`src/rtl/pipe_pkg.sv`:
```
// Shared types and constants for the 16-bit, 8-register pipeline interlock.
package pipe_pkg;

    // Width of the decoded control bundle and of the hazard mask.
    localparam int CTL_W = 21;

    // Encoding of the no-operation instruction used for IF/ID bubbles.
    localparam logic [15:0] NOP = 16'h0000;

    // RUN: normal fetch. DRAIN: fetches still in flight after a flush are discarded.
    typedef enum logic [0:0] {
        RUN   = 1'b0,
        DRAIN = 1'b1
    } interlock_state_t;

    // Increment that sticks at all-ones instead of wrapping.
    function automatic logic [15:0] sat16_inc(input logic [15:0] value);
        return (value == 16'hFFFF) ? value : value + 16'd1;
    endfunction

    // 8-bit variant for the consecutive-stall run length.
    function automatic logic [7:0] sat8_inc(input logic [7:0] value);
        return (value == 8'hFF) ? value : value + 8'd1;
    endfunction

endpackage

```
`src/rtl/pipeline_interlock_stall_watchdog.sv`:
```
// Stall bookkeeping: stall-edge flag, saturating total stall count,
// consecutive-stall run length and a sticky stuck-stall timeout.
module stall_watchdog #(
    parameter int MAX_STALL = 8
) (
    input  logic        clk,
    input  logic        rst_n,
    input  logic        stall,
    input  logic        flush_or_advance,
    output logic        stall_active,
    output logic [15:0] stall_cycles,
    output logic        stall_timeout
);
    import pipe_pkg::*;

    // Threshold compared against the run length after it has been bumped.
    localparam logic [7:0] STALL_LIMIT = 8'(MAX_STALL);

    logic        active_q,  active_d;
    logic [15:0] total_q,   total_d;
    logic [7:0]  run_len_q, run_len_d;
    logic        timeout_q, timeout_d;

    // Next-state: a stall extends the run, anything else ends it; timeout never clears.
    always_comb begin
        active_d  = active_q;
        total_d   = total_q;
        run_len_d = run_len_q;
        timeout_d = timeout_q;
        if (stall) begin
            active_d  = 1'b1;
            total_d   = sat16_inc(total_q);
            run_len_d = sat8_inc(run_len_q);
            if (run_len_d >= STALL_LIMIT) begin
                timeout_d = 1'b1;
            end
        end else if (flush_or_advance) begin
            active_d  = 1'b0;
            run_len_d = 8'd0;
        end
    end

    // State registers, cleared immediately by reset.
    always_ff @(posedge clk or negedge rst_n) begin
        if (!rst_n) begin
            active_q  <= 1'b0;
            total_q   <= 16'd0;
            run_len_q <= 8'd0;
            timeout_q <= 1'b0;
        end else begin
            active_q  <= active_d;
            total_q   <= total_d;
            run_len_q <= run_len_d;
            timeout_q <= timeout_d;
        end
    end

    assign stall_active  = active_q;
    assign stall_cycles  = total_q;
    assign stall_timeout = timeout_q;

endmodule

```
`src/rtl/pipeline_interlock.sv`:
```
// Applies load-use stalls and branch flushes to the PC, IF/ID and ID/EX
// registers. Flush beats stall beats advance; every output is registered.
module pipeline_interlock #(
    parameter logic [15:0] RESET_PC  = 16'h0000,
    parameter int          CTL_W     = pipe_pkg::CTL_W,
    parameter int          FLUSH_CYC = 1,
    parameter int          MAX_STALL = 8
) (
    input  logic             clk,
    input  logic             rst_n,
    input  logic [CTL_W-1:0] hazard_ctl,
    input  logic             pc_stop,
    input  logic             branch_taken,
    input  logic [15:0]      branch_target,
    input  logic [15:0]      if_instr,
    input  logic [CTL_W-1:0] id_ctl,
    output logic [15:0]      pc,
    output logic [15:0]      if_id_instr,
    output logic [15:0]      if_id_pc,
    output logic             if_id_valid,
    output logic [CTL_W-1:0] id_ex_ctl,
    output logic             id_ex_valid,
    output logic             stall_active,
    output logic [15:0]      stall_cycles,
    output logic             stall_timeout
);
    import pipe_pkg::*;

    // Number of post-flush fetches to throw away (imem latency cover).
    localparam logic [1:0] FLUSH_INIT = 2'(FLUSH_CYC);

    interlock_state_t state_q;
    logic [1:0]       flush_cnt_q;
    logic [15:0]      pc_q;
    logic [15:0]      if_id_instr_q;
    logic [15:0]      if_id_pc_q;
    logic             if_id_valid_q;
    logic [CTL_W-1:0] id_ex_ctl_q;
    logic             id_ex_valid_q;

    logic             stall;
    logic             advance;
    logic [CTL_W-1:0] masked_ctl;

    // A flush always wins, so a stall only counts when no branch is taken.
    assign stall      = !branch_taken && !pc_stop;
    assign advance    = !branch_taken &&  pc_stop;
    assign masked_ctl = id_ctl & hazard_ctl;

    // Pipeline-register FSM: flush, stall or advance on each edge.
    always_ff @(posedge clk or negedge rst_n) begin
        if (!rst_n) begin
            state_q       <= RUN;
            flush_cnt_q   <= 2'd0;
            pc_q          <= RESET_PC;
            if_id_instr_q <= NOP;
            if_id_pc_q    <= 16'h0000;
            if_id_valid_q <= 1'b0;
            id_ex_ctl_q   <= '0;
            id_ex_valid_q <= 1'b0;
        end else if (branch_taken) begin
            // Redirect fetch and squash both stages regardless of pc_stop.
            pc_q          <= branch_target;
            if_id_instr_q <= NOP;
            if_id_valid_q <= 1'b0;
            id_ex_ctl_q   <= '0;
            id_ex_valid_q <= 1'b0;
            flush_cnt_q   <= FLUSH_INIT;
            state_q       <= (FLUSH_CYC > 0) ? DRAIN : RUN;
        end else if (stall) begin
            // Hold fetch and IF/ID; send a bubble carrying the masked controls.
            id_ex_ctl_q   <= masked_ctl;
            id_ex_valid_q <= 1'b0;
        end else begin
            pc_q          <= pc_q + 16'd1;
            if_id_pc_q    <= pc_q;
            id_ex_ctl_q   <= if_id_valid_q ? masked_ctl : '0;
            id_ex_valid_q <= if_id_valid_q;
            case (state_q)
                DRAIN: begin
                    // Instruction arriving now was fetched from the stale path.
                    if_id_instr_q <= NOP;
                    if_id_valid_q <= 1'b0;
                    flush_cnt_q   <= flush_cnt_q - 2'd1;
                    if (flush_cnt_q <= 2'd1) begin
                        state_q <= RUN;
                    end
                end
                default: begin
                    if_id_instr_q <= if_instr;
                    if_id_valid_q <= 1'b1;
                end
            endcase
        end
    end

    stall_watchdog #(
        .MAX_STALL (MAX_STALL)
    ) u_watchdog (
        .clk              (clk),
        .rst_n            (rst_n),
        .stall            (stall),
        .flush_or_advance (branch_taken || advance),
        .stall_active     (stall_active),
        .stall_cycles     (stall_cycles),
        .stall_timeout    (stall_timeout)
    );

    assign pc          = pc_q;
    assign if_id_instr = if_id_instr_q;
    assign if_id_pc    = if_id_pc_q;
    assign if_id_valid = if_id_valid_q;
    assign id_ex_ctl   = id_ex_ctl_q;
    assign id_ex_valid = id_ex_valid_q;

endmodule

```
`config.mk`:
```
export PLATFORM = ihp-sg13g2
export DESIGN_NAME = pipeline_interlock
export DESIGN_NICKNAME = d
export VERILOG_FILES = /design/src/rtl/pipe_pkg.sv /design/src/rtl/pipeline_interlock_stall_watchdog.sv /design/src/rtl/pipeline_interlock.sv
export SDC_FILE = /design/constraint.sdc
export NUM_CORES = 1
export LEC_CHECK = 0
export BUFFER_PORTS_ARGS = -buffer_cell sg13g2_buf_4
export CORE_UTILIZATION = 45
export DETAILED_ROUTE_END_ITERATION = 7
export PLACE_DENSITY_LB_ADDON = 0.12
export SYNTH_ARGS = -nofsm -noshare
export SYNTH_HDL_FRONTEND = slang
export SYNTH_HIERARCHICAL = 1
export SYNTH_SLANG_ARGS = --single-unit
```
`constraint.sdc`:
```
create_clock -name clk -period 1.49 [get_ports clk]
set_clock_uncertainty 0.2 [all_clocks]
set_input_delay 0.0745 -clock clk [delete_from_list [all_inputs] [get_ports clk]]
set_output_delay 0.0745 -clock clk [all_outputs]
set_load 0.03 [all_outputs]
```
* After elaboration in Yosys (flattened, before gate mapping)
Index checks and enable logic that the tools add are counted.
** Operators by class
- Muxes and demuxes :: 25
- Magnitude comparators :: 2
- Bitwise operators :: 4
- $add $sub $neg :: 4
- Reductions and logical operators :: 11
- Shift-type cells :: 0
- Equality and inequality tests :: 3
- Div/mod/pow operators :: 0
- $mul :: 0
** Operators with widths (count)
- $mux 16 :: 5
- $mux 21 :: 3
- $add 16x1->16 const B :: 2
- $mux 8 :: 3
- $and 21x21->21 :: 1
- $eq 16x16->1 const B :: 1
- $mux 1 :: 11
- $add 8x1->8 const B :: 1
- $eq 8x8->1 const B :: 1
- $ge 8x4->1 const B :: 1
- $reduce_and 2->1 :: 4
- $mux 2 :: 3
- $reduce_bool 2->1 :: 2
- $not 1->1 :: 3
- $le 2x1->1 const B :: 1
- $logic_and 1x1->1 :: 2
- $logic_not 1->1 :: 2
- $ne 2x2->1 const B :: 1
- $sub 2x1->2 const B :: 1
- $logic_or 1x1->1 :: 1
** Storage, ports and cells
- Output and inout bits :: 89
- Bits in latches :: 0
- Bits in registers :: 100
- Memories kept :: 0
- Memory bits (writable) :: 0
- Input port bits :: 78
- Bits in read-only memories :: 0
- Logic and storage cells :: 61

* Depth between registers and ports, before layout
Gate-level depths: netlist of run 1.
- Depth in word-level cells :: 5
- Depth in mapped cells :: 7
- Depth with buffers taken out :: 5

* By module
The synthesis of run 1 kept the hierarchy.
** Modules (own cells, without submodules)
- pipeline_interlock :: area an instance 5527.8 um^2, times used 1, cells an instance 253
- stall_watchdog :: area an instance 2240.7 um^2, times used 1, cells an instance 126

* Worst setup path before layout of run 1
No wires, ideal clock.
- Path kind :: input-to-reg
- Start point :: input port branch_taken
- End point :: register u_watchdog.total_q[13], in the netlist u_watchdog/stall_cycles[13]
- Arrival time :: 1.163 ns
- Library setup time :: 0.120 ns
- Cell stages on the path :: 7
- Path slack :: 0.007 ns
- Required time :: 1.170 ns
- Cell sequence :: buf_4 nor2_2 buf_1 nand4_1 nor2_2 nand4_1 mux2_1
** Between the ends
- Longest elaborated chain between the ends :: 3
** Ends and longest elaborated chain
- start: declaration :: line pipeline_interlock.sv:13 : input logic branch_taken,
- $logic_not 1->1 :: line pipeline_interlock.sv:46 : assign stall = !branch_taken && !pc_stop;
- $logic_and 1x1->1 :: line pipeline_interlock.sv:46
- net stall :: line pipeline_interlock.sv:41 : logic stall;
- $reduce_and 2->1 (no line)
- end signal: assignment :: line pipeline_interlock_stall_watchdog.sv:52 : total_q <= total_d;
- end: declaration :: line pipeline_interlock_stall_watchdog.sv:20 : logic [15:0] total_q, total_d;
The timed path passes the listed nets, and every way through them passes these cells.
A chain may end at the register's enable or synchronous reset.

* Final worst setup path of run 1
- Start point :: register if_id_valid_q, in the netlist if_id_valid
- End point :: register id_ex_ctl_q[6], in the netlist id_ex_ctl[6]
** Between the ends
- Longest elaborated chain between the ends :: 3
** Ends and longest elaborated chain
- start: declaration :: line pipeline_interlock.sv:37 : logic if_id_valid_q;
- start signal: assignment :: line pipeline_interlock.sv:58 : if_id_valid_q <= 1'b0;
- start signal: assignment :: line pipeline_interlock.sv:65 : if_id_valid_q <= 1'b0;
- start signal: assignment :: line pipeline_interlock.sv:83 : if_id_valid_q <= 1'b0;
- $mux 21 :: line pipeline_interlock.sv:77 : id_ex_ctl_q <= if_id_valid_q ? masked_ctl : '0;
- $mux 21 :: line pipeline_interlock.sv:70 : end else if (stall) begin
- $mux 21 :: line pipeline_interlock.sv:61 : end else if (branch_taken) begin
- end signal: assignment :: line pipeline_interlock.sv:72 : id_ex_ctl_q <= masked_ctl;
- end signal: assignment :: line pipeline_interlock.sv:77
- end: declaration :: line pipeline_interlock.sv:38 : logic [CTL_W-1:0] id_ex_ctl_q;
Every way passes these cells.

==> results.md, run 1 <==
Floorplanning:
- The full die area is roughly 0.028 sq mm.
- In this run the count of I/O pins placed on the die edge is ~170.
- The core box area is between 0.015 and 0.02 sq mm.
- The tap cell count is 0.
- The initial utilization of the core area, before any placement, comes to about 46%.
- The number of placement rows is 34.
- The die width is 166 microns.
- Measured along the y axis, the die boundary spans ~170 microns.

Finish:
- The antenna diode count is 0.
- In the final layout, flip-flops and latches occupy about 0.0049 sq mm.
- The filler cell count is about 690.
- At the end of the flow, the number of nets in the layout was just under 800.
- The area used by multi-input combinational logic is around 0.0025 sq mm.
- The area growth from synthesis to layout is 60.0%.
- The ratio of cells with drive above 1 in the final layout is 27.8%.

Setup path:
- The critical path is of the flip-flop to flip-flop type.
- The number of buffers and inverters on the critical path is 4.
- STA classifies the critical path endpoint as a flip-flop.
- Data on the critical path is required at its endpoint by 1.51 ns.
- The largest single stage delay on the critical path is 0.36 ns.
- In this run the register-to-register setup slack is approximately 0.087 ns.
- The critical-path maximum fanout is 7.
- The slowest stage of the critical path belongs to the cell dlygate4sd3_1.
- Walking the worst path, the cells encountered are inv_1 > a21oi_1 > buf_4 > buf_2 > and3_1 > dlygate4sd3_1.
- The critical path startpoint category is a flip-flop.
- The gate family responsible for the most delay along the worst path is buffers and inverters.
- For the worst setup path, the data arrival time is 1.43 ns.

Route:
- The detailed-route via count is 4001.
- In the routed layout, each cell is associated on average with a via count of 5.65.
- After detailed routing, the average wire length per cell comes to about 28 microns.
- The count of nets left with antenna violations once routing finished came out at 0.
- The DRC marker count from the first detailed-route iteration is between 200 and 250.
- After detailed routing, the total wire length is 19700 microns.
- The total DRC errors in the routed layout is 0.
- The first TritonRoute pass finished after 4 iterations.

STA:
- Timing would allow up to approximately 0.71 GHz.
- The number of endpoints failing setup at the final stage is 0.
- The worst path in the final design needs a cycle of roughly 1.4 ns, including I/O delays and setup.
- The max-fanout violation count is 1.
- The share of the clock period used by the worst path after layout is around 94%.
- The actual transition at the worst max-transition pin is about 0.32 ns.
- After routing, the total negative slack on setup checks comes to 0 ns.
- The worst pin sits at a relative slew slack of between 80% and 90%.
- The number of slew-limit violations in the final report is 0.
- Setup repair after global routing left no endpoint under its margin.
- The number of hold-slack violations in the final timing report is 0.
- In the post-route analysis, the smallest setup slack over all paths is between 0.08 and 0.09 ns.

Placement:
- The HPWL reported at the end of detailed placement is ~14000 microns.
- Routability-driven placement finished with a final weighted congestion of about 0.56.
- In this run the tool buffered the top-level ports with approximately 170 buffer cells.
- Timing analysis after detailed placement gives a worst setup slack of 0.0800 ns.

Clocking:
- The worst-skew pair later-pin latency is 0.34 ns.
- The clock transition at the registers of the reported paths is around 0.040 ns.
- TritonCTS built the clock tree.
- The clock net sink count is 100.
- The root buffer cell chosen for the clock tree is buf_4.
- The H-tree generated during clock tree synthesis spans 4 levels.
- The maximum clock path buffer count is 2.
- The number of buffers created by CTS is 17.

Yosys:
- By area, the combinational part of the netlist is dominated by simple AND/OR/NAND/NOR gates.
- The fraction of synthesized cell area in xor and xnor cells is between 3 and 4%.
- The most area-hungry cell type in the Yosys netlist is dfrbpq_1.
- Counting every instance in the synthesized netlist gives ~380.
- The commonest cells after synthesis are 100 x dfrbpq_1, 31 x inv_1, 29 x nand2_1.
- The flop and latch count out of synthesis is 100.
- Summing the areas of all compound-gate instances in the mapped netlist gives 8.61% of the synthesized area.
- The count of distinct cell types in the synthesized netlist is 30.
- The multiplexer share of the synthesized area is approximately 3.5%.
- Ranked by total cell area, the synthesized netlist is headed by dfrbpq_1 63%, and3_1 3.9%, mux2_1 3.5%, xnor2_1 2.8%, o21ai_1 2.8%.
- The simple logic cell fraction of the synthesized area is 16.7%.
- The sequential fraction of the synthesis area is 63.1%.
- In this run the biggest area consumer among cell types represents a little over three fifths of the synthesized area.
- The synthesis warning total is 4.
- In this run the cell area of the synthesized design comes to 0.00777 sq mm.
- dfrbpq_1 is the most common cell in the netlist.
- Averaged over all synthesized cells, the footprint is 20.5 sq um.
- The number of nets in the synthesized netlist is approximately 460.
- The main flop type after synthesis is dfrbpq_1.

Global route:
- The initial antenna violation count is 0.
- Global routing used 9.77% of the available tracks.
- The overflow left after global routing is 0.
- The pin count of the biggest net entering global routing is 17.
- The number of global-route vias before repair came to approximately 4200.
- The first global-routing pass estimated a little over 30000 microns of wire.

Hold path:
- The class of the worst hold path is primary input to flip-flop.

Run:
- The count of maximum capacitance violations is 0.

Run status:
- The checks that failed: max-fanout violations.
- The flow ran to the end, but the final reports show violations.

Power:
- The leakage power summed over all cells is 402 nW.
- The maximum VDD drop is between 0.008 and 0.009 V.
- The power density relative to cell area is around 540 mW/mm^2.
==> metrics by stage <==
| step | cells | utilization (%) | area, sq um | hold slack [ns] | total power (W) |
|---|---|---|---|---|---|
| detailed placement | 580 | 61.6 | 10400 | 0.0301 | 0.00503 |
| global placement | 580 | 61.6 | 10400 | 0.0286 | 0.00501 |
| finish | 708 | 73.8 | 12400 | 0.0379 | 0.00668 |
| floorplan | 379 | - | 7770 | -0.0350 | 0.00449 |
| CTS | 705 | 73.6 | 12400 | 0.0344 | 0.00670 |
| global route | 708 | 73.8 | 12400 | 0.0365 | 0.00690 |
==> state kept, by name, summed over array words and instances, names as in the netlist <==
register	flops
id_ex_ctl	21
if_id_instr	16
if_id_pc	16
pc	16
u_watchdog/stall_cycles	16
u_watchdog/run_len_q	8
flush_cnt_q	2
id_ex_valid	1
if_id_valid	1
state_q	1
u_watchdog/stall_active	1
u_watchdog/stall_timeout	1
==> worst min-delay path: stages <==
cell,delay [ns]
buf_4,0.09
dlygate4sd2_1,0.26
o21ai_1,0.11
==> per-layer routing <==
| metal | part of all wire [%] | vias up | wire length (microns) | global-route usage (%) |
|---|---|---|---|---|
| Metal4 | 4.3 | 0 | 854 | 0.458 |
| Metal3 | 37 | 106 | 7340 | 12.7 |
| Metal5 | 0 | - | 0 | 0 |
| Metal1 | - | 2045 | - | - |
| Metal2 | 58 | 1850 | 11500 | 27.8 |
==> worst paths after layout <==
| check | end | from | cells after the start |
|---|---|---|---|
| max in group asynchronous | u_watchdog/run_len_q[3] | rst_n | 4 |
| hold reg to reg | u_watchdog/stall_timeout | u_watchdog/stall_timeout | 1 |
| setup reg to reg | id_ex_ctl[6] | if_id_valid | 6 |
| setup / recovery | id_ex_ctl[6] | if_id_valid | 6 |
| hold / removal | pc[11] | branch_taken | 3 |
| min in group asynchronous | if_id_instr[9] | rst_n | 3 |
==> kinds of logic (layout without fill, tap and decap cells) <==
group / after synthesis / in the layout
AND/OR/NAND/NOR: 131 / 131
flip-flops: 100 / 100
AO/OA/AOI/OAI: 67 / 67
buffers and inverters: 46 / 375
XOR/XNOR: 20 / 20
multiplexers: 15 / 15
==> layout make-up <==
type	count	area share, %
sequential	100	39.4
timing repair buffer	315	35.2
multi-input combinational	233	20.3
clock buffer	17	3.15
inverter	31	1.36
clock inverter	12	0.525
==> what timing repair did <==
| action | in CTS | in global routing |
|---|---|---|
| hold buffers | 96 | 0 |
| endpoints found under the hold margin | 81 | 0 |
| endpoints found under the setup margin | 0 | 13 |
| setup buffers | 0 | 4 |
| resized for setup | 0 | 4 |
==> report_power, final <==
part	switching, W	internal [W]
clock network	0.000680	0.000835
logic	0.000523	0.000588
registers	0.000143	0.00391
total	0.00135	0.00534
==> cells in the final DEF (no fill, tap or decap), types with 4 or more instances in the layout <==
cell / instances
dfrbpq_1: 99
a21oi_1: 18
dlygate4sd3_1: 95
xor2_1: 5
nand4_1: 15
a21o_1: 5
xnor2_1: 15
and3_1: 24
nand3_1: 7
nand2_1: 29
o21ai_1: 24
nor3_1: 8
nand2b_1: 4
inv_1: 43
and2_1: 6
mux2_1: 15
buf_1: 46
buf_2: 6
nor2b_1: 6
nor2_1: 16
a22oi_1: 18
buf_4: 168
buf_8: 16
(Power assumes the default switching activity.)
==> run 2: changes to the inputs <==
--- a/config.mk
+++ b/config.mk
@@ -5,7 +5,7 @@
 export SDC_FILE = /design/constraint.sdc
 export NUM_CORES = 1
 export LEC_CHECK = 0
-export BUFFER_PORTS_ARGS = -buffer_cell sg13g2_buf_4
+export BUFFER_PORTS_ARGS = -buffer_cell sg13g2_buf_2
 export CORE_UTILIZATION = 45
 export DETAILED_ROUTE_END_ITERATION = 7
 export PLACE_DENSITY_LB_ADDON = 0.12
==> run 2 against run 1 <==
Compared with the run above:
- the flow still finishes with violations (max-fanout violations)
- combinational power shrank 15%
- clock power is essentially flat
- first-iteration DRC count shrank 17%
- critical endpoint is now if_id_instr[4]
- largest power group unchanged
==> results.md, run 2 (synthesized netlist as in run 1, its figures left out) <==
Clocking:
- The CTS tree is built (unchanged).
- The clock net sink count is 100 (unchanged).
- The buffer cell driving the clock tree root is buf_4 (unchanged).
- The maximum clock path buffer count is 2 (unchanged).
- The worst-skew pair later-pin latency is 0.34 ns (about the same).
- The number of levels in the clock H-tree is 4 (unchanged).
- The clock transition at the registers of the reported paths is 0.04 ns (about the same).
- The number of buffers created by CTS is 17 (unchanged).

Finish:
- The post-synthesis to final-layout area growth is 46.0% (was 60.0%).
- The filler cell count was 793 (was 689).
- The final instance count without filler cells is 693 (was 708).
- The post-layout instance area is 0.0113 sq mm (was 0.0124 sq mm).
- The most common cell after layout, fill and taps aside is buf_2 (was buf_4).
- The number of flip-flops in the largest register is 21 (unchanged).
- The antenna diode count is 0 (unchanged).
- Most frequent cells in the layout: 173 x buf_2, 100 x dfrbpq_1, 86 x dlygate4sd3_1, 43 x inv_1, 39 x buf_1 (was 168 x buf_4, 99 x dfrbpq_1, 95 x dlygate4sd3_1, 46 x buf_1, 43 x inv_1).
- The net total in the final layout is 761 (was 776).
- The ratio of cells with drive above 1 in the final layout is 28.6% (was 27.8%).

Run status:
- Failing checks: max-fanout violations (unchanged).
- Result of the run: complete, but fails checks (unchanged).

STA:
- The number of endpoints failing setup at the final stage came to 0 (unchanged).
- The actual transition at the worst max-transition pin came to 0.290 ns (was 0.320 ns).
- The final critical delay including setup and external delays was 1.43 ns (was 1.40 ns).
- The worst max-slew margin expressed relative to the limit is 88.4% (was 87.2%).
- The number of hold-slack violations in the final timing report was 0 (unchanged).
- The share of the clock period used by the worst path after layout was 96.0% (was 94.2%).
- The final worst setup slack is 0.0595 ns (was 0.0865 ns).
- The max-fanout violation count was 1 (unchanged).
- The number of slew-limit violations in the final report is 0 (unchanged).
- The achievable clock frequency was 0.699 GHz (was 0.713 GHz).

Setup path:
- The data required time of the worst path is 1.51 ns (about the same).
- The critical path startpoint category is a primary input (was flip-flop).
- The count of buffering cells on the critical path with inverters included is 5 (was 4).
- The critical-path maximum fanout is 6 (was 7).
- The delay of the slowest cell on the worst path is 0.40 ns (was 0.36 ns).
- The slowest cell on the critical path is dlygate4sd3_1 (unchanged).
- Critical path, cell by cell: dlygate4sd3_1 > buf_2 > buf_1 > nand2b_2 > nor2_2 > a22oi_1 > dlygate4sd3_1 > inv_1 (was inv_1 > a21oi_1 > buf_4 > buf_2 > and3_1 > dlygate4sd3_1).
- The type of the worst setup path was primary input to flip-flop (was flip-flop to flip-flop).
- By instance count, the cell type seen most on the critical path is dlygate4sd3_1.
- The endpoint arrival time on the critical path is 1.45 ns (was 1.43 ns).
- The type of destination of the critical path is a flip-flop (unchanged).
- The gate family responsible for the most delay along the worst path is buffers and inverters (unchanged).

Placement:
- The HPWL reported at the end of detailed placement is 13500 microns (was 13800 microns).
- The placed cell count is 576 (was 580).
- The standard cell area after detailed placement is 0.00945 sq mm (was 0.0104 sq mm).
- The number of port buffers is 166 (unchanged).
- The final weighted congestion of routability-driven global placement is 0.567 (was 0.560).
- The pre-CTS worst setup slack is 0.161 ns (was 0.0800 ns).

Route:
- The total Metal3 wirelength after detailed routing was 7380 microns (was 7340 microns).
- The via-per-instance ratio is 5.55 (was 5.65).
- The average wire per standard cell came to 27.1 microns (was 27.9 microns).
- The highest routing layer actually used is Metal4 (unchanged).
- The detailed-route via count is 3847 (was 4001).
- The total DRC errors in the routed layout was 0 (unchanged).
- The DRC marker count from the first detailed-route iteration came to 175 (was 210).
- The total routed wire length on the Metal2 layer is 10800 microns (was 11500 microns).
- The number of iterations in the first detailed-routing pass was 4 (unchanged).
- The total Metal4 wirelength after detailed routing is 646 microns (was 854 microns).
- The total wirelength of the detailed-routed design was 18800 microns (was 19700 microns).
- The remaining number of nets flagged by the antenna check after routing is 0 (unchanged).

Global route:
- The all-layer global routing usage is 9.22% (was 9.77%).
- The pin count of the biggest net entering global routing was 17 (unchanged).
- The number of global-route vias before repair is 4103 (was 4206).
- The initial antenna violation count is 0 (unchanged).
- The first-pass GRT wire length is 28900 microns (was 30600 microns).
- The overflow left after global routing is 0 (unchanged).

Floorplanning:
- The die extent in y is 166 microns (unchanged).
- The number of placement rows came to 34 (unchanged).
- The die width is 166 microns (unchanged).
- The I/O pin count is 167 (unchanged).
- The tap cell count is 0 (unchanged).
- The initial core utilization is 46.1% (unchanged).
- The core box area is 0.0168 sq mm (unchanged).
- The full die area is 0.0277 sq mm (unchanged).

Power:
- The power density relative to cell area is 571 mW/mm^2 (was 538 mW/mm^2).
- The maximum VDD drop is 0.00667 V (was 0.00900 V).
- The leakage power summed over all cells was 436 nW (was 402 nW).

Hold path:
- The class of the worst hold path is primary input to flip-flop (unchanged).

Run:
- The count of maximum capacitance violations is 0 (unchanged).
## run 2: changes by cell type in the layout (fill, tap and decap cells not counted), moves of 7 or more
cell / delta
buf_2: +167
buf_4: -166
dlygate4sd3_1: -9
buf_1: -7
## run 2: path summary, 6_finish.rpt
path,slack (ns),start,depth (start not counted),to
setup reg to reg,0.10,pc[0],5,pc[2]
setup / recovery,0.06,pc_stop,8,if_id_instr[4]
min in group asynchronous,0.31,rst_n,3,if_id_pc[5]
hold / removal,0.06,hazard_ctl[4],3,id_ex_ctl[4]
max in group asynchronous,0.37,rst_n,4,id_ex_ctl[18]
hold reg to reg,0.09,if_id_pc[7],2,if_id_pc[7]
## run 2: routing by layer
metal / track usage (%) / vias to the layer above
Metal1: - / 2014
Metal2: 24.9 / 1765
Metal3: 12.6 / 68
Metal4: 0.982 / 0
Metal5: 0 / -
## run 2: power by group
part	switching [W]	internal [W]
registers	0.000126	0.00391
clock network	0.000665	0.000834
logic	0.000506	0.000434
total	0.00130	0.00518
## run 2: tightest hold or removal path, cell delays in order
cell and delay (ns):
buf_2 0.06, and3_1 0.07, dlygate4sd3_1 0.36
## run 2: layout make-up
type                       count  area [sq um]  share of cell area [%]
clock buffer                  17           392                    3.45
timing repair buffer         300          3290                    29.0
sequential                   100          4900                    43.2
clock inverter                12          65.3                   0.576
multi-input combinational    233          2530                    22.3
inverter                      31           169                    1.49
## run 2: what timing repair did
| action | in CTS | in global routing |
|---|---|---|
| hold buffers | 87 | 0 |
| endpoints found under the setup margin | 0 | 5 |
| setup buffers | 0 | 1 |
| resized for setup | 0 | 5 |
| endpoints found under the hold margin | 88 | 0 |
## run 2: per-stage QoR
step	total power [W]	TNS (ns)	util, %	hold slack [ns]
after floorplan	0.00449	0	-	-0.0350
final	0.00648	0	67.4	0.0615
after detailed placement	0.00487	0	56.1	0.0301
after CTS	0.00652	0	67.2	0.0462
after global placement	0.00486	0	56.1	0.0288
after global routing	0.00671	-0.000661	67.4	0.0385
==> run 3: changes to the inputs <==
--- a/config.mk
+++ b/config.mk
@@ -7,6 +7,7 @@
 export LEC_CHECK = 0
 export BUFFER_PORTS_ARGS = -buffer_cell sg13g2_buf_2
 export CORE_UTILIZATION = 45
+export CTS_BUF_LIST = sg13g2_buf_8 sg13g2_buf_16
 export DETAILED_ROUTE_END_ITERATION = 7
 export PLACE_DENSITY_LB_ADDON = 0.12
 export SYNTH_ARGS = -nofsm -noshare
==> run 3 against run 2 <==
Compared with the run above:
- the run still ends with max-fanout violations unresolved
- sequential share of layout area fell by 0.95 points
- power rose by 14%
- routed wire length rose by 0.47%
- worst setup slack improved by 0.049 ns
- sequential power barely moved
- flip-flop and latch count did not move
- combinational power fell by 1%
- worst hold slack got worse by 0.038 ns
- die area did not move
- final cell count fell by 0.72%
- count of clock-buffer cells in the layout did not move
- clock power rose by 62%
- critical path type unchanged
- largest power group unchanged
==> results.md, run 3 (synthesized netlist as in run 1, its figures left out) <==
Clocking:
- The clock transition at the registers of the reported paths is 0.03 ns (was 0.04 ns).
- The clock net sink count is 100 (unchanged).
- The number of buffers created by CTS is 17 (unchanged).
- The buffer cell driving the clock tree root is buf_8 (was buf_4).
- The maximum clock path buffer count is 2 (unchanged).
- The CTS tree is built (unchanged).
- The worst-skew pair later-pin latency is 0.29 ns (was 0.34 ns).
- The number of levels in the clock H-tree came to 4 (unchanged).

Setup path:
- The worst reg2reg path endpoint is pc[6] (was pc[2]).
- The endpoint arrival time on the critical path came to 1.35 ns (was 1.45 ns).
- The critical path startpoint category was a primary input (unchanged).
- The critical register-to-register path startpoint was pc[2] (was pc[0]).
- The cell seen most often among critical-path stages was dlygate4sd3_1 (unchanged).
- The data required time of the worst path came to 1.46 ns (was 1.51 ns).
- The number of cells on the worst reg-to-reg path is 6 (was 5).
- The type of the worst setup path was primary input to flip-flop (unchanged).
- The path length in cells of the critical path is 6 (was 8).
- The gate family responsible for the most delay along the worst path was buffers and inverters (unchanged).
- The type of destination of the critical path is a flip-flop (unchanged).
- The slowest cell on the critical path is dlygate4sd3_1 (unchanged).
- The delay of the slowest cell on the worst path is 0.39 ns (was 0.40 ns).
- The count of buffering cells on the critical path with inverters included is 4 (was 5).
- The critical-path maximum fanout was 1 (was 6).
- Critical path, cell by cell: dlygate4sd3_1 > buf_2 > nand2_1 > dlygate4sd3_1 > o21ai_1 > dlygate4sd3_1 (was dlygate4sd3_1 > buf_2 > buf_1 > nand2b_2 > nor2_2 > a22oi_1 > dlygate4sd3_1 > inv_1).
- The register-to-register path setup slack came to 0.13 ns (was 0.10 ns).

Route:
- The via-per-instance ratio is 5.57 (was 5.55).
- The remaining number of nets flagged by the antenna check after routing is 0 (unchanged).
- The average wire per standard cell was 27.4 microns (was 27.1 microns).
- The number of iterations in the first detailed-routing pass is 4 (unchanged).
- The total DRC errors in the routed layout came to 0 (unchanged).
- The detailed-route via count was 3834 (was 3847).
- The DRC marker count from the first detailed-route iteration is 216 (was 175).
- The total wirelength of the detailed-routed design was 18900 microns (was 18800 microns).

Hold path:
- The number of cells on the worst hold path is 5 (was 3).
- The class of the worst hold path was primary input to flip-flop (unchanged).
- The sink of the worst hold path is if_id_instr[14] (was id_ex_ctl[4]).
- The start point of the worst min-delay path is branch_taken (was hazard_ctl[4]).

Global route:
- The pin count of the biggest net entering global routing is 17 (unchanged).
- The initial antenna violation count is 0 (unchanged).
- The all-layer global routing usage is 9.32% (was 9.22%).
- The overflow left after global routing was 0 (unchanged).
- The first-pass GRT wire length is 29000 microns (was 28900 microns).
- The number of global-route vias before repair is 4065 (was 4103).

STA:
- The number of slew-limit violations in the final report is 0 (unchanged).
- The worst max-slew margin expressed relative to the limit is 88.6% (was 88.4%).
- The final critical delay including setup and external delays was 1.38 ns (was 1.43 ns).
- The max-fanout violation count is 1 (unchanged).
- The final worst setup slack is 0.108 ns (was 0.0595 ns).
- The share of the clock period used by the worst path after layout came to 92.7% (was 96.0%).
- The sum of negative setup slack came to 0 ns (unchanged).
- The tightest hold margin is 0.0240 ns (was 0.0615 ns).
- Setup repair after global routing left no endpoint under its margin.
- The number of hold-slack violations in the final timing report is 0 (unchanged).
- The achievable clock frequency is 0.724 GHz (was 0.699 GHz).
- The actual transition at the worst max-transition pin is 0.285 ns (was 0.290 ns).
- The number of endpoints failing setup at the final stage is 0 (unchanged).

Power:
- The power density relative to cell area was 638 mW/mm^2 (was 571 mW/mm^2).
- The combinational cell fraction of total power came to 12.5% (was 14.5%).
- The switching fraction of total power is 19.3% (was 20.0%).
- The net load switching power is 0.00143 W (was 0.00130 W).
- The portion of total power attributed to the clock network was 32.8% (was 23.2%).
- The maximum VDD drop was 0.0156 V (was 0.00667 V).
- The leakage power summed over all cells is 432 nW (was 436 nW).
- The design internal power is 0.00597 W (was 0.00518 W).
- The share of power burned in registers is 54.7% (was 62.3%).

Floorplanning:
- The initial core utilization came to 46.1% (unchanged).
- The die extent in y was 166 microns (unchanged).
- The number of placement rows is 34 (unchanged).
- The tap cell count was 0 (unchanged).
- The die width is 166 microns (unchanged).
- The core box area came to 0.0168 sq mm (unchanged).
- The I/O pin count was 167 (unchanged).
- The full die area came to 0.0277 sq mm (unchanged).

Finish:
- The net total in the final layout is 756 (was 761).
- The final instance count without filler cells was 688 (was 693).
- The post-layout instance area is 0.0116 sq mm (was 0.0113 sq mm).
- Most frequent cells in the layout: 173 x buf_2, 100 x dfrbpq_1, 81 x dlygate4sd3_1, 43 x inv_1, 41 x buf_1 (was 173 x buf_2, 100 x dfrbpq_1, 86 x dlygate4sd3_1, 43 x inv_1, 39 x buf_1).
- The antenna diode count is 0 (unchanged).
- The number of flip-flops in the largest register was 21 (unchanged).
- The ratio of cells with drive above 1 in the final layout came to 28.5% (was 28.6%).
- The most common cell after layout, fill and taps aside is buf_2 (unchanged).
- The post-synthesis to final-layout area growth is 49.3% (was 46.0%).

Placement:
- The final weighted congestion of routability-driven global placement is 0.567 (unchanged).
- The standard cell area after detailed placement was 0.00945 sq mm (unchanged).
- The pre-CTS worst setup slack is 0.161 ns (unchanged).
- The number of port buffers is 166 (unchanged).
- The HPWL reported at the end of detailed placement is 13500 microns (unchanged).
- The placed cell count came to 576 (unchanged).

Run:
- The count of maximum capacitance violations came to 0 (unchanged).

Run status:
- Failing checks: max-fanout violations (unchanged).
- Result of the run: complete, but fails checks (unchanged).
run 3: layer usage:
metal   wire [microns]  global-route usage, %  up-vias  part of all wire [%]
Metal3            7320                   12.5      100                    39
Metal2           10600                   25.4     1724                    56
Metal4             967                   1.13        0                   5.1
Metal5               0                      0        -                     0
Metal1               -                      -     2010                     -
run 3: final cells by class:
type / count / area, sq um
flip-flops and latches: 100 / 4900
clock inverters: 12 / 65.3
inverters: 31 / 169
fillers: 759 / 5240
repair buffers: 295 / 3190
multi-input cells: 233 / 2530
clock buffers: 17 / 749
run 3: metrics by stage:
step,util [%],power [W]
detailed placement,56.1,0.00487
global placement,56.1,0.00486
floorplan,-,0.00449
global route,68.9,0.00765
CTS,68.8,0.00746
finish,68.9,0.00740
run 3: power groups by stage:
stage	clock network [W]	logic (W)	registers, W
after floorplan	0	0.000214	0.00427
after CTS	0.00248	0.000928	0.00405
after detailed placement	0	0.000795	0.00408
after global routing	0.00258	0.000993	0.00408
final	0.00243	0.000925	0.00405
after global placement	0	0.000789	0.00407
run 3: worst max-delay path by stage:
stage / startpoint / end / slack [ns]
after floorplan: branch_taken / u_watchdog/stall_cycles[13] / 0.007
after global placement: pc[2] / pc[6] / 0.19
after detailed placement: pc[2] / pc[6] / 0.16
after CTS: pc_stop / u_watchdog/stall_cycles[6] / 0.09
after global routing: pc[2] / pc[4] / 0.04
final: branch_target[0] / pc[0] / 0.11
run 3: worst reg2reg max path, stage delays in order (launching register included):
cell      delay (ns)
dfrbpq_1        0.22
nand4_1         0.22
buf_1           0.21
buf_1           0.13
nor2_1          0.09
xnor2_1         0.11
o21ai_1         0.06
run 3: what timing repair did:
action / in CTS / in global routing
hold buffers: 81 / 0
endpoints found under the setup margin: 0 / 1
setup buffers: 0 / 2
gates resized for setup: 0 / 0
hold endpoints to repair: 83 / 0
